===== src/rtl/timer_digit_chain_if.sv =====
// Bus bundle for the timer digit chain.
// The master drives the controls (clear, load, tick, direction).
// The slave returns the count, the ripple carry and the wrap pulse.
interface timer_digit_chain_if #(
    parameter int NUM_DIGITS = 4,
    parameter int DIGIT_W    = 4
);
    logic                          clr;
    logic                          load;
    logic [NUM_DIGITS*DIGIT_W-1:0] load_val;
    logic                          in;
    logic                          dir;
    logic [NUM_DIGITS*DIGIT_W-1:0] cnt;
    logic                          tc;
    logic                          out_in;

    modport master (
        output clr, load, load_val, in, dir,
        input  cnt, tc, out_in
    );

    modport slave (
        input  clr, load, load_val, in, dir,
        output cnt, tc, out_in
    );
endinterface


===== src/rtl/timer_digit_chain.sv =====
// Cascaded modulo digit counter.
// It counts up or down, and supports clear, a saturating parallel load,
// a combinational ripple carry (tc) and a registered one-cycle wrap pulse (out_in).
module timer_digit_chain #(
    parameter int NUM_DIGITS = 4,
    parameter int DIGIT_W    = 4,
    parameter int MOD_LO     = 10,
    parameter int MOD_TOP    = 10
) (
    input  logic                  clk,
    input  logic                  rst,
    timer_digit_chain_if.slave    bus
);
    typedef logic [DIGIT_W-1:0] digit_t;

    // Largest legal value of digit idx. The top digit has its own modulus.
    function automatic digit_t max_of(input int idx);
        if (idx == NUM_DIGITS - 1) begin
            max_of = digit_t'(MOD_TOP - 1);
        end else begin
            max_of = digit_t'(MOD_LO - 1);
        end
    endfunction

    // Clamp an out-of-range load field to the digit's maximum.
    function automatic digit_t sat(input int idx, input digit_t v);
        if (v > max_of(idx)) begin
            sat = max_of(idx);
        end else begin
            sat = v;
        end
    endfunction

    digit_t                      digit_q [NUM_DIGITS];
    logic   [NUM_DIGITS:0]       max_below;   // bit i: every digit below i is at its max
    logic   [NUM_DIGITS:0]       zero_below;  // bit i: every digit below i is zero
    logic                        terminal;
    logic                        out_in_q;
    logic                        out_in_d;
    logic   [NUM_DIGITS*DIGIT_W-1:0] cnt_flat;

    // Build the prefix carry/borrow chains that enable each digit to step.
    always_comb begin
        max_below     = '0;
        zero_below    = '0;
        max_below[0]  = 1'b1;
        zero_below[0] = 1'b1;
        for (int i = 0; i < NUM_DIGITS; i++) begin
            max_below[i+1]  = max_below[i]  & (digit_q[i] == max_of(i));
            zero_below[i+1] = zero_below[i] & (digit_q[i] == '0);
        end
        terminal = bus.dir ? zero_below[NUM_DIGITS] : max_below[NUM_DIGITS];
    end

    genvar gi;
    generate
        for (gi = 0; gi < NUM_DIGITS; gi++) begin : g_digit
            digit_t digit_d;
            logic   step;

            // Next digit value with priority clr > load > counting step.
            always_comb begin
                step    = bus.in & (bus.dir ? zero_below[gi] : max_below[gi]);
                digit_d = digit_q[gi];
                if (bus.clr) begin
                    digit_d = '0;
                end else if (bus.load) begin
                    digit_d = sat(gi, bus.load_val[gi*DIGIT_W +: DIGIT_W]);
                end else if (step) begin
                    if (bus.dir) begin
                        digit_d = (digit_q[gi] == '0) ? max_of(gi) : digit_q[gi] - 1'b1;
                    end else begin
                        digit_d = (digit_q[gi] == max_of(gi)) ? '0 : digit_q[gi] + 1'b1;
                    end
                end
            end

            // Digit register with synchronous reset.
            always_ff @(posedge clk) begin
                if (rst) begin
                    digit_q[gi] <= '0;
                end else begin
                    digit_q[gi] <= digit_d;
                end
            end
        end
    endgenerate

    // A wrap occurs only when a real counting step takes the chain past terminal.
    always_comb begin
        out_in_d = bus.in & terminal & ~bus.clr & ~bus.load;
    end

    // Wrap pulse register: high during the cycle that shows the wrapped value.
    always_ff @(posedge clk) begin
        if (rst) begin
            out_in_q <= 1'b0;
        end else begin
            out_in_q <= out_in_d;
        end
    end

    // Pack the digits onto the count output.
    always_comb begin
        cnt_flat = '0;
        for (int i = 0; i < NUM_DIGITS; i++) begin
            cnt_flat[i*DIGIT_W +: DIGIT_W] = digit_q[i];
        end
    end

    assign bus.cnt    = cnt_flat;
    assign bus.tc     = bus.in & terminal;
    assign bus.out_in = out_in_q;
endmodule

===== src/flat_wrapper.sv =====
// flat-port wrapper written by rule: the top's interface ports become plain ports
module timer_digit_chain_flat 
#(
    parameter int NUM_DIGITS = 4,
    parameter int DIGIT_W    = 4,
    parameter int MOD_LO     = 10,
    parameter int MOD_TOP    = 10
)
  (clk, rst, bus_clr, bus_load, bus_load_val, bus_in, bus_dir, bus_cnt, bus_tc, bus_out_in);
  timer_digit_chain_if #(.NUM_DIGITS(NUM_DIGITS), .DIGIT_W(DIGIT_W)) bus_i ();
  input  logic clk;
  input  logic rst;
  input wire logic [$bits(bus_i.clr)-1:0] bus_clr;
  input wire logic [$bits(bus_i.load)-1:0] bus_load;
  input wire logic [$bits(bus_i.load_val)-1:0] bus_load_val;
  input wire logic [$bits(bus_i.in)-1:0] bus_in;
  input wire logic [$bits(bus_i.dir)-1:0] bus_dir;
  output wire logic [$bits(bus_i.cnt)-1:0] bus_cnt;
  output wire logic [$bits(bus_i.tc)-1:0] bus_tc;
  output wire logic [$bits(bus_i.out_in)-1:0] bus_out_in;
  assign bus_i.clr = bus_clr;
  assign bus_i.load = bus_load;
  assign bus_i.load_val = bus_load_val;
  assign bus_i.in = bus_in;
  assign bus_i.dir = bus_dir;
  assign bus_cnt = bus_i.cnt;
  assign bus_tc = bus_i.tc;
  assign bus_out_in = bus_i.out_in;
  timer_digit_chain #(.NUM_DIGITS(NUM_DIGITS), .DIGIT_W(DIGIT_W), .MOD_LO(MOD_LO), .MOD_TOP(MOD_TOP)) u_core (.clk(clk), .rst(rst), .bus(bus_i));
endmodule

===== config.mk =====
export PLATFORM = ihp-sg13g2
export DESIGN_NAME = timer_digit_chain_flat
export DESIGN_NICKNAME = d
export VERILOG_FILES = /design/src/rtl/timer_digit_chain_if.sv /design/src/rtl/timer_digit_chain.sv /design/src/flat_wrapper.sv
export SDC_FILE = /design/constraint.sdc
export NUM_CORES = 1
export LEC_CHECK = 0
export BUFFER_PORTS_ARGS = -buffer_cell sg13g2_buf_2
export CAP_MARGIN = 20
export CORE_MARGIN = 25
export CORE_UTILIZATION = 44
export CTS_CLUSTER_SIZE = 5
export DETAILED_ROUTE_END_ITERATION = 6
export MAX_ROUTING_LAYER = Metal4
export PLACE_DENSITY = 0.77
export SLEW_MARGIN = 20
export SYNTH_ARGS = -nofsm -noshare
export SYNTH_HDL_FRONTEND = slang
export SYNTH_SLANG_ARGS = --single-unit
export TNS_END_PERCENT = 30

===== constraint.sdc =====
create_clock -name clk -period 1.3 [get_ports clk]
set_input_delay 0.13 -clock clk [delete_from_list [all_inputs] [get_ports clk]]
set_output_delay 0.13 -clock clk [all_outputs]
set_load 0.03 [all_outputs]

==> results of run 1 <==
==> critical path: cells and delay by family, from the launching register on <==
family                 cells  cell delay [ps]
buffers and inverters      1               80
flip-flops                 1              200
AND/OR/NAND/NOR            5              720
AO/OA/AOI/OAI              1              100
==> per-stage QoR <==
step / instance area [um^2] / instances / hold WS [ps]
5_1_grt: 3540 / 304 / 138
6_report: 3540 / 304 / 134
3_3_place_gp: 3360 / 288 / 327
3_5_place_dp: 3360 / 288 / 329
2_1_floorplan: 2990 / 236 / 240
4_1_cts: 3500 / 300 / 132
==> metal layers <==
layer,part of all wire [%],vias to the layer above,routed length (um),global-route usage (%)
Metal4,2.9,0,199,0
Metal3,41,45,2750,7.61
Metal2,57,818,3840,14.3
Metal5,0,-,0,-
Metal1,-,952,-,-
==> registers in the layout, summed over array words and instances (netlist names) <==
name and count:
u_core.digit_q 16, u_core.bus.out_in 1
==> synth_stat cells (all sizes together), types with 6 or more instances <==
cell type,count,share of area [%]
nor2,25,6.3
a21oi,21,6.8
dfrbpq,17,29
o21ai,16,5.0
inv,15,2.8
buf,13,6.2
a22oi,12,4.5
nand2,12,3.0
nor2b,12,4.0
a221oi,11,5.6
nor3,11,3.5
nand3,8,2.5
or2,6,1.9
xnor2,6,3.0
==> report_power, final <==
part	switching [uW]	internal (uW)
sequential	15.0	734
clock	140	148
combinational	176	123
==> placed cells by master (no fill, tap or decap), types with 3 or more instances in the layout <==
| cell | count |
|---|---|
| buf_2 | 44 |
| tiehi | 17 |
| nand2b_1 | 5 |
| nor3_1 | 11 |
| nand3_1 | 8 |
| nor2_2 | 3 |
| nand4_1 | 4 |
| buf_1 | 28 |
| and3_1 | 3 |
| buf_4 | 5 |
| and4_1 | 3 |
| a221oi_1 | 11 |
| a21oi_1 | 20 |
| xnor2_1 | 6 |
| nor4_2 | 3 |
| dfrbpq_1 | 16 |
| inv_1 | 18 |
| a22oi_1 | 12 |
| or2_1 | 6 |
| nor2_1 | 22 |
| xor2_1 | 3 |
| o21ai_1 | 16 |
| nand2_1 | 12 |
| nor2b_1 | 10 |
==> final timing paths <==
path / slack [ps] / cells past startpoint / end
worst max-delay path: -120 / 7 / bus_tc
worst min-delay path: 130 / 3 / u_core.digit_q[0][1]
worst max register to register: -20 / 9 / u_core.digit_q[3][0]
worst min register to register: 430 / 2 / u_core.digit_q[1][0]
==> kinds of logic (layout without fill, tap and decap cells) <==
logic type / after synthesis / in the layout / share of synthesized area, %
and+or+nand+nor: 101 / 101 / 33.1
AOI/OAI and AO/OA: 62 / 62 / 22.8
buffers and inverters: 28 / 96 / 9.09
DFF: 17 / 17 / 29.0
xor gates and xnor gates: 9 / 9 / 4.54
muxes: 2 / 2 / 1.26
other: 1 / 17 / 0.252
==> repair_timing <==
item / CTS / global route
endpoints found under the setup margin: 2 / 9
setup buffers: 4 / 5
cloned: 0 / 0
pin swaps: 6 / 6
resized for setup: 5 / 3
==> area by class of cell <==
type	count	share of cell area (%)
tie cells	17	3.49
inverters	15	2.31
flip-flops and latches	17	23.6
repair buffers	73	17.7
clock inverters	3	0.461
multi-input cells	174	50.4
clock buffers	5	2.05
==> flow_metrics.py, run 1 <==
metrics = {
    "synth": {
        "syn_avg_cell_area_um2": 13.1,
        "yosys_warnings": 1,
        "syn_inst": 220,
        "ys_ff_latch": 17,
        "synth_flop_cell": "dfrbpq_1",
        "synth_cell_types": 35,
        "syn_area_um2": 2880,
        "yosysSeqAreaShare_pct": 29.0,
    },
    "power": {
        "pwr_density_cell_nw_per_um2": 377,
        "max-vdd-ir-drop_mv": 3.29,
        "p_total_uw": 1340,
        "p_leak_uw": 0.188,
    },
    "finish": {
        "final_nets": 325,
        "fin_util_pct": 55.6,
        "syn_to_final_growth_pct": 23.1,
        "ff_latch_area_um2": 835,
        "drive_above_1_share_pct": 20.1,
        "multiInputGateArea_um2": 1790,
        "antennaDiodeCount": 0,
        "fill_cells": 385,
    },
    "route": {
        "viasPerCell": 5.97,
        "drc_errors": 0,
        "wl_per_cell_um": 22.3,
        "drt.antenna.violating_nets": 0,
        "wirelength_um": 6780,
        "drt_iter0_drc": 101,
        "num_vias": 1815,
        "dr.pass1.iters": 4,
    },
    "global_route": {
        "gr-total-overflow": 0,
        "grt_usage_pct": 7.32,
        "grt_first_pass_wirelength_um": 10700,
        "grt_max_degree": 9,
        "grt_pass1_vias": 1774,
        "grt_antenna_before_repair": 0,
    },
    "hold_path": {
        "hold_class": "in2reg",
        "hold_path_startpoint": "bus_load_val[1]",
    },
    "die": {
        "die_w_um": 131,
        "core_area_um2": 6360,
        "num_rows": 21,
        "io_pins": 40,
        "initial_core_util_pct": 45.2,
        "dieArea_um2": 17100,
        "n_tap_cell": 0,
        "die_height_um": 131,
    },
    "setup_path": {
        "worstSetupStartpoint": "u_core.digit_q[0][3]",
        "r2r-start": "u_core.digit_q[0][3]",
        "max_stage_delay_ps": 200,
        "crit_path_start_kind": "flip-flop",
        "crit_type": "reg2out",
        "end_kind": "output port",
        "timing.critical_path.slowest_stage_cell": "dfrbpq_2",
        "arrival_ps": 1290,
        "critPathMaxFanout": 3,
        "crit_chain": "nor2b_2, nand4_1, or2_1, o21ai_1, and4_1, and2_1, buf_8",
        "crit_required_ps": 1170,
    },
    "placed_design": {
        "dp_hpwl_um": 5380,
        "place_ws_ps": 20.8,
        "io_buffers": 39,
        "gp_congestion": 0.600,
    },
    "timing": {
        "finalSetupTns_ps": -151,
        "slew_violations": 0,
        "drv_fanout": 0,
        "final-setup-viol-count": 3,
        "slew-limit-headroom_pct": 91.0,
        "setup_ws_ps": -120,
        "hold_viol": 0,
        "max_freq_mhz": 704,
        "fin_skew_ps": 3.15,
        "period_needed_ps": 1420,
        "fin_crit_sh_pct": 109,
        "rsz0062_at_grt": "true",
        "worst_pin_slew_ps": 226,
    },
    "clocking": {
        "clk_latency_ps": 190,
        "ctsLongestPathBuffers": 2,
        "htreeDepth": 2,
        "cts_tree": "done",
        "root_buffer": "buf_4",
        "path_clk_slew_ps": 40,
        "cts.sinks": 17,
        "cts_made_buffers": 5,
        "hold_buffers": 0,
    },
    "outcome": {
        "violations": "setup timing",
        "status": "finished, violations left",
    },
    "flow_run": {
        "max_cap_violations": 0,
    },
}
Power figures use the tool's default switching activity.
==> run 2: changes to the inputs <==
--- a/config.mk
+++ b/config.mk
@@ -7,7 +7,7 @@
 export LEC_CHECK = 0
 export BUFFER_PORTS_ARGS = -buffer_cell sg13g2_buf_2
 export CAP_MARGIN = 20
-export CORE_MARGIN = 25
+export CORE_MARGIN = 20
 export CORE_UTILIZATION = 44
 export CTS_CLUSTER_SIZE = 5
 export DETAILED_ROUTE_END_ITERATION = 6
==> flow_metrics.py, run 2 (synthesis results as in run 1) <==
metrics = {
    "setup_path": {
        "crit_chain": "nor4_2, nand3_1, nand3b_1, o21ai_1, and4_1, and2_1, buf_8",
        "cp.depth": 7,
        "reg2reg_depth": 7,
        "reg2reg_slack_ps": 80,
        "cp_top_family": "simple AND/OR/NAND/NOR gates",
        "cp_num_buf_inv": 1,
        "critPathMaxFanout": 3,
        "crit_required_ps": 1170,
        "max_stage_delay_ps": 200,
        "worstSetupEndpoint": "bus_tc",
        "end_kind": "output port",
        "crit_path_start_kind": "flip-flop",
        "worstSetupStartpoint": "u_core.digit_q[2][1]",
        "timing.critical_path.slowest_stage_cell": "dfrbpq_2",
        "r2r-start": "u_core.digit_q[0][3]",
        "arrival_ps": 1210,
        "regToRegEndpoint": "u_core.digit_q[3][3]",
        "crit_type": "reg2out",
    },
    "power": {
        "seqPwrFrac_pct": 56.9,
        "p_switching_uw": 319,
        "switching_share_pct": 24.1,
        "pwr_density_cell_nw_per_um2": 378,
        "p_leak_uw": 0.172,
        "comb_power_share_pct": 21.8,
        "max-vdd-ir-drop_mv": 3.82,
        "clock_power_share_pct": 21.3,
        "p_int_uw": 1000,
    },
    "placed_design": {
        "io_buffers": 39,
        "dp_hpwl_um": 5080,
        "gp_congestion": 0.648,
        "place_ws_ps": 63.6,
    },
    "finish": {
        "ff_latch_area_um2": 842,
        "layout_commonest_cell": "buf_2",
        "drive_above_1_share_pct": 19.3,
        "multiInputGateArea_um2": 1780,
        "layout_common_cells": "buf_2, buf_1, nor2_1",
        "syn_to_final_growth_pct": 21.8,
        "final_nets": 321,
        "fin_util_pct": 57.4,
        "fill_cells": 376,
        "largest-register": "u_core.digit_q",
        "largest_register_ffs": 16,
        "antennaDiodeCount": 0,
    },
    "timing": {
        "fin_crit_sh_pct": 103,
        "slew_violations": 0,
        "slew-limit-headroom_pct": 92.0,
        "hold_viol": 0,
        "final-setup-viol-count": 1,
        "fin_skew_ps": 5.42,
        "setup_ws_ps": -38.8,
        "drv_fanout": 0,
        "period_needed_ps": 1340,
        "worst_pin_slew_ps": 201,
        "rsz0062_at_grt": "true",
        "max_freq_mhz": 747,
    },
    "global_route": {
        "grt_usage_pct": 8.57,
        "grt_pass1_vias": 1740,
        "grt_antenna_before_repair": 0,
        "gr-total-overflow": 0,
        "grt_first_pass_wirelength_um": 10200,
        "grt_max_degree": 9,
    },
    "clocking": {
        "ctsLongestPathBuffers": 2,
        "htreeDepth": 2,
        "cts_tree": "done",
        "path_clk_slew_ps": 40,
        "root_buffer": "buf_4",
        "cts.sinks": 17,
        "clk_latency_ps": 180,
        "cts_made_buffers": 5,
        "hold_buffers": 0,
    },
    "route": {
        "viasPerCell": 5.86,
        "drt.antenna.violating_nets": 0,
        "drc_errors": 0,
        "dr.pass1.iters": 4,
        "num_vias": 1758,
        "wirelength_um": 6350,
        "drt_iter0_drc": 83,
        "wl_per_cell_um": 21.2,
    },
    "hold_path": {
        "hold_class": "in2reg",
        "hold_depth": 3,
    },
    "die": {
        "num_rows": 20,
        "dieArea_um2": 14600,
        "io_pins": 40,
        "n_tap_cell": 0,
        "initial_core_util_pct": 47.2,
        "core_area_um2": 6100,
        "die_height_um": 121,
        "die_w_um": 121,
    },
    "outcome": {
        "violations": "setup timing",
        "status": "finished, violations left",
    },
    "flow_run": {
        "max_cap_violations": 0,
    },
}
## run 2: cell count changes in the layout (fill, tap and decap cells not counted)
cell      previous run  this run
nor2_2               3         1
buf_2               44        39
buf_1               28        29
dfrbpq_2             1         5
dfrbpq_1            16        12
nor2_1              22        24
## run 2: layout make-up
cell class | count | area share [%]
Clock buffer | 5 | 2.07
Sequential cell | 17 | 24.0
Timing Repair Buffer | 69 | 16.8
Multi-Input combinational cell | 174 | 50.8
Inverter | 15 | 2.33
Clock inverter | 3 | 0.466
Tie cell | 17 | 3.52
## run 2: metal layers
metal / track usage, % / wire length, um
Metal5: - / 0
Metal4: 0 / 179
Metal3: 9.08 / 2650
Metal2: 16.5 / 3520
## run 2: worst min-delay path by stage
stage	start	to
after floorplan	bus_load_val[1]	u_core.digit_q[0][1]
after global placement	bus_load_val[1]	u_core.digit_q[0][1]
after global routing	bus_load_val[7]	u_core.digit_q[1][0]
after detailed placement	bus_load_val[1]	u_core.digit_q[0][1]
after CTS	bus_load_val[1]	u_core.digit_q[0][1]
final	bus_load_val[1]	u_core.digit_q[0][1]
## run 2: worst register-to-register path, delay by kind of cell, from the launching register on
family	cells	stage delay [ps]
multiplexers	1	170
AND/OR/NAND/NOR	3	390
flip-flops	1	200
buffers and inverters	1	110
AO/OA/AOI/OAI	2	230
## run 2: power groups by stage
stage / clock, uW / combinational, uW / sequential (uW)
after floorplan: 0 / 180 / 778
after global placement: 0 / 276 / 758
after detailed placement: 0 / 278 / 759
after CTS: 293 / 287 / 752
after global routing: 317 / 316 / 755
final: 282 / 288 / 753
## run 2: what timing repair did
action                     in CTS  in global routing
setup endpoints to repair       1                  2
setup buffers                   4                  0
gates resized for setup         7                  1
pin swaps                       4                  2
## run 2: per-stage QoR
step / TNS (ps) / instances / total power, uW / hold WS (ps) / cell area (um^2)
floorplan: 0 / 236 / 958 / 240 / 2990
global placement: 0 / 288 / 1030 / 326 / 3360
detailed placement: 0 / 288 / 1040 / 334 / 3360
CTS: -45.2 / 300 / 1330 / 136 / 3500
global route: -115 / 300 / 1390 / 131 / 3500
finish: -38.8 / 300 / 1320 / 137 / 3500
==> run 3: changes to the inputs <==
==> constraint.sdc (replaced) <==
create_clock -name clk -period 1.4 [get_ports clk]
set_input_delay 0.14 -clock clk [delete_from_list [all_inputs] [get_ports clk]]
set_output_delay 0.14 -clock clk [all_outputs]
set_load 0.03 [all_outputs]
==> flow_metrics.py, run 3 (synthesis results as in run 1) <==
metrics = {
    "outcome": {
        "status": "completed",
    },
    "setup_path": {
        "crit_required_ps": 1260,
        "arrival_ps": 1240,
        "crit_chain": "nor4_2, nand3_1, nand3b_1, o21ai_1, and4_1, and2_1, buf_8",
        "critPathMaxFanout": 3,
        "cp_num_buf_inv": 1,
        "max_stage_delay_ps": 200,
        "end_kind": "output port",
        "crit_path_start_kind": "flip-flop",
        "crit_type": "reg2out",
        "cp_top_family": "simple AND/OR/NAND/NOR gates",
        "timing.critical_path.slowest_stage_cell": "dfrbpq_2",
    },
    "placed_design": {
        "numPlacedInstances": 284,
        "io_buffers": 39,
        "gp_congestion": 0.632,
        "dp_hpwl_um": 5070,
    },
    "die": {
        "die_w_um": 121,
        "n_tap_cell": 0,
        "core_area_um2": 6100,
        "dieArea_um2": 14600,
        "io_pins": 40,
        "initial_core_util_pct": 47.2,
        "num_rows": 20,
        "die_height_um": 121,
    },
    "finish": {
        "layout_commonest_cell": "buf_2",
        "largest-register": "u_core.digit_q",
        "antennaDiodeCount": 0,
        "largest_register_ffs": 16,
        "fin_cells": 299,
        "layout_common_cells": "buf_2, buf_1, nor2_1",
        "fin_util_pct": 57.3,
        "syn_to_final_growth_pct": 21.4,
        "drive_above_1_share_pct": 19.1,
        "final_nets": 320,
    },
    "timing": {
        "final-setup-viol-count": 0,
        "max_freq_mhz": 723,
        "hold_ws_ps": 142,
        "finalSetupTns_ps": 0,
        "period_needed_ps": 1380,
        "fin_crit_sh_pct": 98.8,
        "rsz0062_at_grt": "true",
        "fin_skew_ps": 2.74,
        "slew_violations": 0,
        "worst_pin_slew_ps": 215,
        "slew-limit-headroom_pct": 91.4,
        "hold_viol": 0,
        "drv_fanout": 0,
    },
    "global_route": {
        "grt_usage_pct": 8.40,
        "gr-total-overflow": 0,
        "grt_first_pass_wirelength_um": 9990,
        "grt_max_degree": 9,
        "grt_pass1_vias": 1721,
        "grt_antenna_before_repair": 0,
    },
    "route": {
        "wl_per_cell_um": 21.6,
        "drt_iter0_drc": 74,
        "viasPerCell": 5.98,
        "dr.pass1.iters": 4,
        "drt.antenna.violating_nets": 0,
        "drc_errors": 0,
        "wirelength_um": 6450,
        "num_vias": 1787,
    },
    "power": {
        "max-vdd-ir-drop_mv": 3.59,
        "p_leak_uw": 0.172,
        "pwr_density_cell_nw_per_um2": 352,
    },
    "clocking": {
        "htreeDepth": 2,
        "root_buffer": "buf_4",
        "path_clk_slew_ps": 40,
        "clk_latency_ps": 190,
        "cts_tree": "done",
        "cts.sinks": 17,
        "ctsLongestPathBuffers": 2,
        "cts_made_buffers": 5,
    },
    "flow_run": {
        "max_cap_violations": 0,
    },
    "hold_path": {
        "hold_class": "in2reg",
    },
}
run 3: changes by cell type in the layout (fill, tap and decap cells not counted):
cell | previous run | this run
buf_2 | 39 | 38
dfrbpq_1 | 12 | 11
dfrbpq_2 | 5 | 6
nor2_1 | 24 | 25
nor2_2 | 1 | 0
run 3: path summary, 6_finish.rpt:
| path | slack (ps) | endpoint | from | depth (start not counted) |
|---|---|---|---|---|
| worst max-delay path | 20 | bus_tc | u_core.digit_q[2][1] | 7 |
| worst min-delay path | 140 | u_core.digit_q[0][1] | bus_load_val[1] | 3 |
| worst min register to register | 430 | u_core.digit_q[1][1] | u_core.digit_q[1][1] | 2 |
| worst max register to register | 150 | u_core.digit_q[3][3] | u_core.digit_q[0][3] | 7 |
run 3: layout make-up:
class	instances	area, um^2
clock buffers	5	72.6
clock inverters	3	16.3
fillers	382	2610
inverters	15	81.6
multi-input cells	174	1770
flip-flops and latches	17	844
tie cells	17	123
repair buffers	68	579
run 3: tightest hold or removal path, stage by stage:
cell and delay (ps):
buf_2 60, nand2_1 30, a21oi_1 60
run 3: metrics by stage:
step	total power, uW	setup slack [ps]	area, um^2
floorplan	890	106	2990
finish	1230	17.3	3490
global placement	958	114	3330
CTS	1230	3.38	3450
global route	1290	-68.0	3490
detailed placement	961	101	3330
run 3: layer usage:
metal	GRT usage, %	wire, um	part of all wire [%]
Metal5	-	0	0
Metal4	0	202	3.1
Metal3	9.13	2720	42
Metal2	15.8	3530	55
run 3: timing repair:
item | in CTS | in global routing
endpoints found under the setup margin | 1 | 1
setup buffers | 4 | 3
hold buffers | 0 | 0
gates resized for setup | 1 | 7
pin swaps | 4 | 3
run 3: report_power, final:
| group | internal [uW] | switching, uW |
|---|---|---|
| clock network | 138 | 122 |
| registers | 684 | 17.6 |
| logic | 111 | 157 |
